`config.mk`:
```
export PLATFORM = asap7
export DESIGN_NAME = restoring_divider16
export DESIGN_NICKNAME = d
export VERILOG_FILES = /design/src/rtl/restoring_divider16_pkg.sv /design/src/rtl/restoring_divider16_trial_subtractor.sv /design/src/rtl/restoring_divider16.sv
export SDC_FILE = /design/constraint.sdc
export NUM_CORES = 1
export LEC_CHECK = 0
export BUFFER_PORTS_ARGS = -buffer_cell BUFx2_ASAP7_75t_R
export CAP_MARGIN = 20
export CORE_MARGIN = 1
export CORE_UTILIZATION = 55
export CORNER = BC
export CTS_CLUSTER_SIZE = 28
export DETAILED_ROUTE_END_ITERATION = 8
export GPL_TIMING_DRIVEN = 0
export PLACE_DENSITY = 0.74
export SETUP_SLACK_MARGIN = 30.0
export SYNTH_ARGS = -nofsm -noshare
export SYNTH_HDL_FRONTEND = slang
export SYNTH_HIERARCHICAL = 1
export SYNTH_MINIMUM_KEEP_SIZE = 0
export SYNTH_SLANG_ARGS = --single-unit
```
`constraint.sdc`:
```
# times in ps, capacitances in fF
create_clock -name clk_i -period 1195 [get_ports clk_i]
set_input_delay 239 -clock clk_i [delete_from_list [all_inputs] [get_ports clk_i]]
set_output_delay 239 -clock clk_i [all_outputs]
set_load 10 [all_outputs]
```
`src/rtl/restoring_divider16_pkg.sv`:
```
// Shared definitions for the restoring divider: FSM encoding, default width
// and the iteration-counter sizing helper.
package restoring_divider16_pkg;

   localparam int unsigned DefWidth = 16;

   typedef enum logic [1:0] {
      StIdle = 2'd0,
      StRun  = 2'd1,
      StDone = 2'd2
   } state_e;

   // Counter must hold the value Width itself, not just Width-1.
   function automatic int unsigned cnt_width(input int unsigned width);
      return $clog2(width + 1);
   endfunction

endpackage

```
`src/rtl/restoring_divider16_trial_subtractor.sv`:
```
// (Width+1)-bit trial subtraction a - b as a full-adder ripple of a + ~b + 1.
// Only the low Width difference bits are needed by the divider; borrow = ~carry-out.
module restoring_divider16_trial_subtractor #(
   parameter int unsigned Width = 16
) (
   input  logic [Width:0]   a_i,
   input  logic [Width:0]   b_i,
   output logic [Width-1:0] diff_o,
   output logic             borrow_o
);

   logic [Width:0]   b_n;
   logic [Width+1:0] carry;

   assign b_n      = ~b_i;
   assign carry[0] = 1'b1;

   for (genvar i = 0; i <= Width; i++) begin : g_fa
      if (i < Width) begin : g_sum
         assign diff_o[i] = a_i[i] ^ b_n[i] ^ carry[i];
      end
      assign carry[i+1] = (a_i[i] & b_n[i]) | (carry[i] & (a_i[i] ^ b_n[i]));
   end

   assign borrow_o = ~carry[Width+1];

endmodule

```
`src/rtl/restoring_divider16.sv`:
```
// Sequential unsigned restoring divider: one shift-and-subtract step per clock,
// start/done handshake, results held until the next completed operation.
module restoring_divider16
   import restoring_divider16_pkg::*;
#(
   parameter int unsigned Width = DefWidth
) (
   input  logic             clk_i,
   input  logic             rst_ni,
   input  logic             start_i,
   input  logic [Width-1:0] dividend_i,
   input  logic [Width-1:0] divisor_i,
   output logic             busy_o,
   output logic             done_o,
   output logic [Width-1:0] quotient_o,
   output logic [Width-1:0] remainder_o,
   output logic             div_by_zero_o
);

   localparam int unsigned CntW = cnt_width(Width);

   state_e            state_q, state_d;
   logic [CntW-1:0]   count_q, count_d;
   logic [Width-1:0]  rem_q, rem_d;
   logic [Width-1:0]  q_q, q_d;
   logic [Width-1:0]  divisor_q, divisor_d;
   logic [Width-1:0]  quot_q, quot_d;
   logic [Width-1:0]  res_rem_q, res_rem_d;
   logic              dbz_q, dbz_d;

   logic              accept;
   logic              last_step;
   logic [Width:0]    shifted;
   logic [Width-1:0]  trial_diff;
   logic              trial_borrow;
   logic [Width-1:0]  rem_step;
   logic [Width-1:0]  q_step;

   assign accept    = start_i && (state_q != StRun);
   assign last_step = (count_q == CntW'(1));
   assign shifted   = {rem_q, q_q[Width-1]};

   restoring_divider16_trial_subtractor #(
      .Width(Width)
   ) u_trial_sub (
      .a_i     (shifted),
      .b_i     ({1'b0, divisor_q}),
      .diff_o  (trial_diff),
      .borrow_o(trial_borrow)
   );

   // On borrow the trial is discarded, which restores the shifted partial remainder.
   assign rem_step = trial_borrow ? shifted[Width-1:0] : trial_diff;
   assign q_step   = {q_q[Width-2:0], ~trial_borrow};

   // State register
   always_ff @(posedge clk_i) begin
      if (!rst_ni) begin
         state_q <= StIdle;
      end else begin
         state_q <= state_d;
      end
   end

   // Next-state logic
   always_comb begin
      state_d = state_q;
      unique case (state_q)
         StIdle, StDone: begin
            if (start_i) begin
               state_d = (divisor_i == '0) ? StDone : StRun;
            end else begin
               state_d = StIdle;
            end
         end
         StRun: begin
            if (last_step) begin
               state_d = StDone;
            end
         end
         default: state_d = StIdle;
      endcase
   end

   // Output logic
   always_comb begin
      busy_o        = (state_q == StRun);
      done_o        = (state_q == StDone);
      quotient_o    = quot_q;
      remainder_o   = res_rem_q;
      div_by_zero_o = dbz_q;
   end

   // Datapath next-state
   always_comb begin
      count_d   = count_q;
      rem_d     = rem_q;
      q_d       = q_q;
      divisor_d = divisor_q;
      quot_d    = quot_q;
      res_rem_d = res_rem_q;
      dbz_d     = dbz_q;
      if (accept) begin
         if (divisor_i != '0) begin
            divisor_d = divisor_i;
            rem_d     = '0;
            q_d       = dividend_i;
            count_d   = CntW'(Width);
         end else begin
            quot_d    = '1;
            res_rem_d = dividend_i;
            dbz_d     = 1'b1;
         end
      end else if (state_q == StRun) begin
         rem_d   = rem_step;
         q_d     = q_step;
         count_d = count_q - CntW'(1);
         // Results are published only on DONE entry so they stay stable while running.
         if (last_step) begin
            quot_d    = q_step;
            res_rem_d = rem_step;
            dbz_d     = 1'b0;
         end
      end
   end

   always_ff @(posedge clk_i) begin
      if (!rst_ni) begin
         count_q   <= '0;
         rem_q     <= '0;
         q_q       <= '0;
         divisor_q <= '0;
         quot_q    <= '0;
         res_rem_q <= '0;
         dbz_q     <= 1'b0;
      end else begin
         count_q   <= count_d;
         rem_q     <= rem_d;
         q_q       <= q_d;
         divisor_q <= divisor_d;
         quot_q    <= quot_d;
         res_rem_q <= res_rem_d;
         dbz_q     <= dbz_d;
      end
   end

endmodule
```
==> results of run 1 <==
==> power breakdown <==
part / internal [uW] / switching [uW] / total [uW]
clock: 27.8 / 39.7 / 67.5
sequential: 118 / 2.91 / 121
combinational: 24.2 / 30.3 / 54.5
total: 170 / 73.0 / 243
==> metrics by stage <==
step,power [uW],cells
after floorplan,170.6,545
after global placement,179.5,691
after detailed placement,179.9,691
after CTS,243.7,706
after global routing,249.4,706
final,243.3,706
==> worst min-delay path by stage <==
stage	slack, ps	depth (start not counted)	to	startpoint
after floorplan	52	2	count_q[3]$_SDFFE_PN0P_	count_q[3]$_SDFFE_PN0P_
after CTS	47	2	quotient_o[4]$_SDFFE_PN0P_	quotient_o[4]$_SDFFE_PN0P_
after global placement	46	2	quotient_o[1]$_SDFFE_PN0P_	quotient_o[1]$_SDFFE_PN0P_
after global routing	48	2	quotient_o[12]$_SDFFE_PN0P_	quotient_o[12]$_SDFFE_PN0P_
final	46	2	quotient_o[14]$_SDFFE_PN0P_	quotient_o[14]$_SDFFE_PN0P_
after detailed placement	46	2	quotient_o[4]$_SDFFE_PN0P_	quotient_o[4]$_SDFFE_PN0P_
==> synth_stat cells, drive strengths merged <==
cell type	instances
OR3	17
INV	122
AOI21	1
OR2	1
AO221	1
FA	14
AO21	19
NAND2	20
AND5	2
AND4	1
OR4	4
DFFHQN	88
OAI21	2
OA211	36
AND3	35
OA21	82
MAJ	2
XOR2	2
NOR2	2
AO32	18
TIELO	1
AND2	37
BUF	37
XNOR2	1
==> flip-flops by register name, indices dropped and copies added (netlist names) <==
signal	cells
rem_q	16
div_by_zero_o	1
remainder_o	16
quotient_o	16
q_q	16
divisor_q	16
count_q	5
state_q	2
==> critical path: cells and delay by family, from the launching register on <==
| kind | cells | cell delay, ps |
|---|---|---|
| flops | 1 | 37 |
| buf+inv | 18 | 249 |
| compound gates | 3 | 54 |
| fa+ha+maj | 16 | 289 |
| simple gates | 1 | 17 |
==> layout by cell type (no fill, tap or decap), types with 2 or more instances in the layout <==
cell type / count
INVx1: 119
BUFx2: 99
DFFHQNx1: 88
OA21x2: 82
AND2x2: 37
OA211x2: 36
AND3x1: 35
NAND2x1: 19
AO21x1: 18
AO32x1: 18
OR3x1: 17
FAx1: 14
BUFx4: 9
OR4x1: 4
BUFx3: 4
INVx2: 3
INVx3: 3
NOR2x1: 2
OAI21x1: 2
BUFx6f: 2
AND5x1: 2
XOR2x2: 2
MAJx2: 2
==> cells by family (layout without fill, tap and decap cells) <==
group           count (synthesis)  count (layout)
compound gates                159             159
xor+xnor                        3               3
fa+ha+maj                      16              16
buf+inv                       159             242
flops                          88              88
other cells                     1               1
simple gates                  119             119
==> final cells by class <==
cell class / count / area, um^2 / area share
Buffer: 37 / 2.901 / 0.03928
Clock buffer: 11 / 1.268 / 0.01717
Clock inverter: 4 / 0.3353 / 0.004540
Inverter: 122 / 5.380 / 0.07284
Multi-Input combinational cell: 297 / 31.04 / 0.4203
Sequential cell: 88 / 25.66 / 0.3474
Tap cell: 78 / 2.274 / 0.03079
Tie cell: 1 / 0.04374 / 0.0005922
Timing Repair Buffer: 68 / 4.957 / 0.06711
==> metal layers <==
layer	track usage	wire length (um)
M2	0.2407	528
M3	0.1965	646
M4	0.02344	118
M5	0.03718	52
M6	0	0
M7	0	0
==> results.md, run 1 <==
* Reg-to-Reg Start: q_q[15]$_SDFFE_PN0P_
* CTS sink cnt at 88
* Ranking of synthesized cells by area: DFFHQNx1 (39%), OA21x2 (13%), INVx1 (8.0%)
* CP endpoint: remainder_o[10]$_SDFFE_PN0P_
* Starting Density at 0.5718
* I/O Pins at 70
* PwrDens at 3294 nW/um^2
* Die area at 165.7 um^2
* Grt ovf at 0
* CP Data Arrival Time at 702 ps
* CTS tree: built
* Post-CTS Setup Inserts at 0
* Largest net degree at the start of global routing at 15
* Post-layout util at 0.6495
* Clk slew on worst S/H paths at 21 ps
* Routed wire length at 1.345 mm
* Crit. Startpoint: q_q[15]$_SDFFE_PN0P_
* R2r worst-path depth at 38
* Worst Tran Pin Value at 54.36 ps
* Row count at 39
* Via count at 4855
* RSZ-0062 raised after global routing: false
* Critical path required time at 1236 ps
* Post-synth cell types at 29
* Final min period at 660.8 ps
* LEAKAGE at 0.04928 uW
* Routability cong. at 0.5564
* R2R Path End: remainder_o[10]$_SDFFE_PN0P_
* First-pass GRT wire length at 2.165 mm
* Port bufs at 68
* CTS H-tree depth at 3
* Drt wl/cell at 1.905 um
* CTS max path bufs at 2
* Number of hold buffers added after CTS at 0
* Antenna cells at 0
* Flops & latches, synth at 88
* FF-to-FF setup slack at 534 ps
* Number of global-route vias before repair at 4639
* Clock Skews at 3.272 ps
* Maximum capacitance violations at 0
* Setup TNS at 0 ps
* CP most frequent cell: INVx1
* Pre-CTS setup slack at 535.2 ps
* DRC viols at 0
* Hold crit path type: flip-flop to flip-flop
* Setup ws final at 534.2 ps
* Syn_area_per_cell at 0.1193 um^2
* XOR/XNOR share of the synthesized area at 0.007399
* Final Net Count at 673
* Status: completed
* Core area at 113.7 um^2
* Clock insertion delay at the later pin of the skew report at 48 ps
* Post-placement cell area at 72.26 um^2
* Largest area contributor in the netlist: DFFHQNx1
* Slew Limit Headroom at 0.8301
* Syn nets at 594
* Crit path largest cell delay at 37 ps
* Final slew viol count at 0
* DP HPWL at 1.040 mm
* Final Hold Viols at 0
* Post-synthesis adder-cell area fraction at 0.04798
* Mapped Area at 65.03 um^2
* Critical Path End Type: flip-flop
* PostCTS Resize Cnt at 0
* Largest family of logic cells by synthesized area: compound AO/OA/AOI/OAI gates
* Pre-antenna DRT Iters at 4
* Max FO, Critical Path at 10
* Peak VDD IR at 1.687 mV
* Kind of critical path: flip-flop to flip-flop
* Root Driver: BUFx4
* Hold_ws at 46.33 ps
* Die Y at 12.87 um
* Die Span X at 12.87 um
* Routed Antenna Nets at 0
* First-iteration detailed-routing DRC count at 126
* Fillers at 654
* Mapped Cells at 545
* Simple-gate portion of the synthesized area at 0.1630
* Fin area at 73.86 um^2
* Yosys warnings at 33
* Share of post-route cells with drive strength above 1 at 0.4554
* Synth-to-layout area growth at 13.59%
* Fmax at 1.513 GHz
* Crit share post-route at 0.5530
* Total CTS buffers at 9
* Top cell type's share of synthesized area at 0.3946
* Routed vias/inst at 6.877
* Seq/Total Area, Yosys at 0.3946
* CP max stage cell: DFFHQNx1
* Startpoint types: flip-flop
* Compound-Gate Fraction of Synth Area at 0.2590
* Setup Viol. Count Final at 0
* Total track usage at 0.1015
Note: power is estimated with default switching activity, not from simulation.
==> inputs of run 2 (changes only) <==
==> constraint.sdc (replaced) <==
# times in ps, capacitances in fF
create_clock -name clk_i -period 680 [get_ports clk_i]
set_input_delay 136 -clock clk_i [delete_from_list [all_inputs] [get_ports clk_i]]
set_output_delay 136 -clock clk_i [all_outputs]
set_load 10 [all_outputs]
==> run 2 against run 1 <==
Against the previous run:
- worst setup slack lost 480 ps
- sequential power grew 76%
- power grew 76%
- final cell count grew 0.42%
- first-iteration DRC count grew 29%
- clock-buffer cell count is the same
- flip-flop and latch count is the same
- critical path type unchanged
- largest power group unchanged
- highest routed layer unchanged
==> results.md, run 2 (synthesis gave the netlist of run 1 again) <==
* Status: completed
* Synth-to-layout area growth at 14.28%
* Crit path largest cell delay at 40 ps
* Share of post-route cells with drive strength above 1 at 0.4612
* M2 GRT Util at 0.2407
* Antenna cells at 0
* Grt M3 use at 0.1965
* Clock Skews at 3.290 ps
* CTS tree: built
* Largest net degree at the start of global routing at 15
* Core area at 113.7 um^2
* Reg-to-Reg Start: q_q[15]$_SDFFE_PN0P_
* Port bufs at 68
* Final min period at 630.0 ps
* Worst Tran Pin Value at 53.89 ps
* Clk slew on worst S/H paths at 21 ps
* Die area at 165.7 um^2
* CTS max path bufs at 2
* Final Net Count at 676
* Starting Density at 0.5718
* CP Data Arrival Time at 678 ps
* LEAKAGE at 0.05002 uW
* Fin area at 74.31 um^2
* CTS sink cnt at 88
* Setup Viol. Count Final at 0
* Critical path required time at 728 ps
* Most common cell after layout, fill and taps aside: INVx1
* Final slew viol count at 0
* Peak VDD IR at 2.973 mV
* DRC viols at 0
* Commonest non-fill, non-tap cells in the layout: INVx1 (117), BUFx2 (97), DFFHQNx1 (88), OA21x2 (82), AND2x2 (37)
* Die Span X at 12.87 um
* Kind of critical path: flip-flop to flip-flop
* Critical Path End Type: flip-flop
* Row count at 39
* Pre-antenna DRT Iters at 4
* Drt wl/cell at 1.900 um
* I/O Pins at 70
* Post-Layout Cell Count at 709
* Post-placement cell area at 72.26 um^2
* Clock insertion delay at the later pin of the skew report at 48 ps
* Routed Antenna Nets at 0
* CP max stage cell: DFFHQNx1
* R2r worst-path depth at 38
* Max FO, Critical Path at 5
* Via count at 4892
* Most Used Layer, Global Route: M2
* Grt ovf at 0
* Final Hold Viols at 0
* Maximum capacitance violations at 0
* Die Y at 12.87 um
* Total CTS buffers at 9
* Routability cong. at 0.5564
* Number of hold buffers added after CTS at 0
* # placed instances at 691
* Routed vias/inst at 6.900
* Number of global-route vias before repair at 4639
* Hold_ws at 46.34 ps
* Startpoint types: flip-flop
* Total track usage at 0.1015
* Setup TNS at 0 ps
* CTS H-tree depth at 3
* Routed wire length at 1.347 mm
* R2R Path End: remainder_o[0]$_SDFFE_PN0P_
* DP HPWL at 1.040 mm
* First-pass GRT wire length at 2.165 mm
* Post-layout util at 0.6535
* First-iteration detailed-routing DRC count at 163
* FF-to-FF setup slack at 50 ps
* Hold crit path type: flip-flop to flip-flop
* PwrDens at 5774 nW/um^2
* Root Driver: BUFx4
* RSZ-0062 raised after global routing: true
* GR Util M4 at 0.02344
* Slew Limit Headroom at 0.8316
* CP endpoint: remainder_o[0]$_SDFFE_PN0P_
* CP most frequent cell: INVx1
* Crit share post-route at 0.9265
* Fmax at 1.587 GHz
* Crit. Startpoint: q_q[15]$_SDFFE_PN0P_
[run 2: cell count changes in the layout (fill, tap and decap cells not counted), sizes merged]
| cell | before | now |
|---|---|---|
| BUF | 116 | 119 |
[run 2: final cells by class]
type                       instances  area [um^2]
sequential                        88        25.66
tap                               78        2.274
tie                                1      0.04374
buffer                            37        3.047
inverter                         122        5.424
fill                             656        39.41
clock inverter                     4       0.3353
timing repair buffer              71        5.220
clock buffer                      11        1.268
multi-input combinational        297        31.04
[run 2: worst min path at each step]
stage	from	endpoint	slack, ps	cells past startpoint
6_report	quotient_o[14]$_SDFFE_PN0P_	quotient_o[14]$_SDFFE_PN0P_	46	2
4_1_cts	quotient_o[4]$_SDFFE_PN0P_	quotient_o[4]$_SDFFE_PN0P_	47	2
3_5_place_dp	quotient_o[4]$_SDFFE_PN0P_	quotient_o[4]$_SDFFE_PN0P_	46	2
5_1_grt	quotient_o[12]$_SDFFE_PN0P_	quotient_o[12]$_SDFFE_PN0P_	48	2
2_1_floorplan	count_q[3]$_SDFFE_PN0P_	count_q[3]$_SDFFE_PN0P_	52	2
3_3_place_gp	quotient_o[1]$_SDFFE_PN0P_	quotient_o[1]$_SDFFE_PN0P_	46	2
[run 2: what timing repair did]
item,4_1_cts,5_1_grt
pin swaps,0,2
setup buffers,0,3
setup endpoints to repair,16,28
hold endpoints to repair,0,0
gates resized for setup,2,7
[run 2: critical path: cells and delay by family, from the launching register on]
kind,cells,cell delay (ps)
AO/OA/AOI/OAI,3,63
buffers and inverters,17,204
adder cells (fa/ha/maj),16,287
flip-flops,1,40
AND/OR/NAND/NOR,2,31
[run 2: power breakdown]
group,leakage (uW),switching [uW],internal [uW]
registers,0.0144,5.14,208
logic,0.0344,53.7,43.4
clock network,0.00124,70.0,48.9
[run 2: through the flow]
| step | total power [uW] | setup slack (ps) |
|---|---|---|
| 2_1_floorplan | 299.7 | 63.15 |
| 6_report | 429.1 | 49.95 |
| 5_1_grt | 439.6 | 13.94 |
| 3_3_place_gp | 315.4 | 24.37 |
| 3_5_place_dp | 316.1 | 20.19 |
| 4_1_cts | 428.3 | 31.95 |
[run 2: metal layers]
metal / wire length [um] / up-vias
M7: 0 / -
M6: 0 / 0
M2: 539 / 2612
M4: 111 / 60
M1: - / 1916
M3: 644 / 304
M5: 52 / 0
==> inputs of run 3 (changes only) <==
--- a/config.mk
+++ b/config.mk
@@ -10,6 +10,7 @@
 export CORE_MARGIN = 1
 export CORE_UTILIZATION = 55
 export CORNER = BC
+export CTS_BUF_LIST = BUFx4_ASAP7_75t_R BUFx8_ASAP7_75t_R
 export CTS_CLUSTER_SIZE = 28
 export DETAILED_ROUTE_END_ITERATION = 8
 export GPL_TIMING_DRIVEN = 0
==> run 3 against run 2 <==
Against the previous run:
- final cell count decreased by 0.14%
- fmax about the same
- sequential power about the same
- worst setup slack better by 0.31 ps
- clock-buffer cell count fell by 1
- largest power group unchanged
==> results.md, run 3 (synthesis gave the netlist of run 1 again) <==
* Peak VDD IR at 2.822 mV
* R2r worst-path depth at 37
* Antenna cells at 0
* WP buf/inv at 16
* Synth-to-layout area growth at 13.97%
* Gate power share at 0.229
* Crit. path cell count at 37
* Clock insertion delay at the later pin of the skew report at 49 ps
* Critical path required time at 728 ps
* Maximum capacitance violations at 0
* CP most frequent cell: INVx1
* DP HPWL at 1.040 mm
* Tot Pwr at 422.6 uW
* Grt ovf at 0
* Final Hold Viols at 0
* Fillers at 663
* Crit. Startpoint: divisor_q[0]$_SDFFE_PN0P_
* First-iteration detailed-routing DRC count at 119
* Critical Path End Type: flip-flop
* Sw Pwr at 128.9 uW
* RSZ-0062 raised after global routing: true
* Post-layout util at 0.6517
* Worst Tran Pin Value at 53.64 ps
* Slew Limit Headroom at 0.8324
* Die Span X at 12.87 um
* Number of hold buffers added after CTS at 0
* Share of post-route cells with drive strength above 1 at 0.4603
* Crit share post-route at 0.9261
* Setup TNS at 0 ps
* Post-placement cell area at 72.26 um^2
* Drt wl/cell at 1.898 um
* Port bufs at 68
* Root Driver: BUFx4
* Routability cong. at 0.5564
* Crit path largest cell delay at 43 ps
* LEAKAGE at 0.04978 uW
* Clock Skews at 3.304 ps
* Startpoint types: flip-flop
* Max FO, Critical Path at 5
* Status: completed
* Final slew viol count at 0
* Fin area at 74.11 um^2
* Via count at 4859
* Routed vias/inst at 6.863
* Hold crit path type: flip-flop to flip-flop
* Final min period at 629.7 ps
* R2R Path End: remainder_o[0]$_SDFFE_PN0P_
* Die area at 165.7 um^2
* Most common cell after layout, fill and taps aside: INVx1
* Largest net degree at the start of global routing at 15
* DRC viols at 0
* Routed Antenna Nets at 0
* Starting Density at 0.5718
* Hold_ws at 46.38 ps
* CP endpoint: remainder_o[0]$_SDFFE_PN0P_
* Die Y at 12.87 um
* Total track usage at 0.1015
* CTS max path bufs at 2
* Switch share at 0.3050
* Total CTS buffers at 9
* Final Net Count at 675
* Kind of critical path: flip-flop to flip-flop
* Routed wire length at 1.344 mm
* Int Pwr at 293.7 uW
* Number of global-route vias before repair at 4641
* Row count at 39
* Clk slew on worst S/H paths at 21 ps
* I/O Pins at 70
* Commonest non-fill, non-tap cells in the layout: INVx1 (117), BUFx2 (97), DFFHQNx1 (88), OA21x2 (82), AND2x2 (37)
* Reg-to-Reg Start: divisor_q[0]$_SDFFE_PN0P_
* Pre-antenna DRT Iters at 4
* Delay-heaviest family, CP: adder cells
* Core area at 113.7 um^2
* First-pass GRT wire length at 2.167 mm
* FF-to-FF setup slack at 50 ps
* Sequential share of power at 0.504
* CP Data Arrival Time at 678 ps
* CTS sink cnt at 88
* Clk pwr share at 0.267
* CTS H-tree depth at 3
* PwrDens at 5702 nW/um^2
* Setup Viol. Count Final at 0
* CTS tree: built
* Fmax at 1.588 GHz
* CP max stage cell: DFFHQNx1
-- run 3: worst min path at each step --
stage	from	end	slack, ps	depth (start not counted)
finish	quotient_o[14]$_SDFFE_PN0P_	quotient_o[14]$_SDFFE_PN0P_	46	2
floorplan	count_q[3]$_SDFFE_PN0P_	count_q[3]$_SDFFE_PN0P_	52	2
detailed placement	quotient_o[4]$_SDFFE_PN0P_	quotient_o[4]$_SDFFE_PN0P_	46	2
global route	quotient_o[12]$_SDFFE_PN0P_	quotient_o[12]$_SDFFE_PN0P_	48	2
global placement	quotient_o[1]$_SDFFE_PN0P_	quotient_o[1]$_SDFFE_PN0P_	46	2
CTS	quotient_o[4]$_SDFFE_PN0P_	quotient_o[4]$_SDFFE_PN0P_	47	2
-- run 3: area by class of cell --
cell class                 instances  area [um^2]  area share
multi-input combinational        297        31.04      0.4188
sequential                        88        25.66      0.3463
inverter                         122        5.424     0.07319
timing repair buffer              70        5.132     0.06925
buffer                            37        3.047     0.04112
tap                               78        2.274     0.03069
clock buffer                      10        1.094     0.01476
clock inverter                     5       0.3937    0.005312
tie                                1      0.04374   0.0005902
-- run 3: metal layers --
layer / global-route usage / part of all wire / vias to the layer above / wire [um]
M1: - / - / 1913 / -
M2: 0.2403 / 0.40 / 2599 / 534
M3: 0.1969 / 0.48 / 287 / 644
M4: 0.02272 / 0.084 / 60 / 113
M5: 0.03792 / 0.038 / 0 / 51
M6: 0 / 0 / 0 / 0
M7: 0 / 0 / - / 0
-- run 3: power groups by stage --
stage / Sequential, uW / Clock (uW) / Combinational [uW]
floorplan: 220 / 0 / 79.5
global placement: 221 / 0 / 94.7
detailed placement: 221 / 0 / 95.3
CTS: 213 / 113 / 95.7
global route: 214 / 118 / 101
finish: 213 / 113 / 96.7
-- run 3: worst min-delay path, delay by kind of cell (launching register included) --
family	cells	cell delay, ps
DFF	1	37
buffers and inverters	1	7
AOI/OAI and AO/OA	1	16
-- run 3: through the flow --
step / setup WS [ps] / std cells
after floorplan: 63.15 / 545
after global placement: 24.37 / 691
after detailed placement: 20.19 / 691
after CTS: 31.78 / 706
after global routing: 14.23 / 708
final: 50.27 / 708
-- run 3: timing repair --
item,CTS,global route
cloned,0,0
pin swaps,0,2
gates resized for setup,1,8
setup buffers,0,2
setup endpoints to repair,16,28
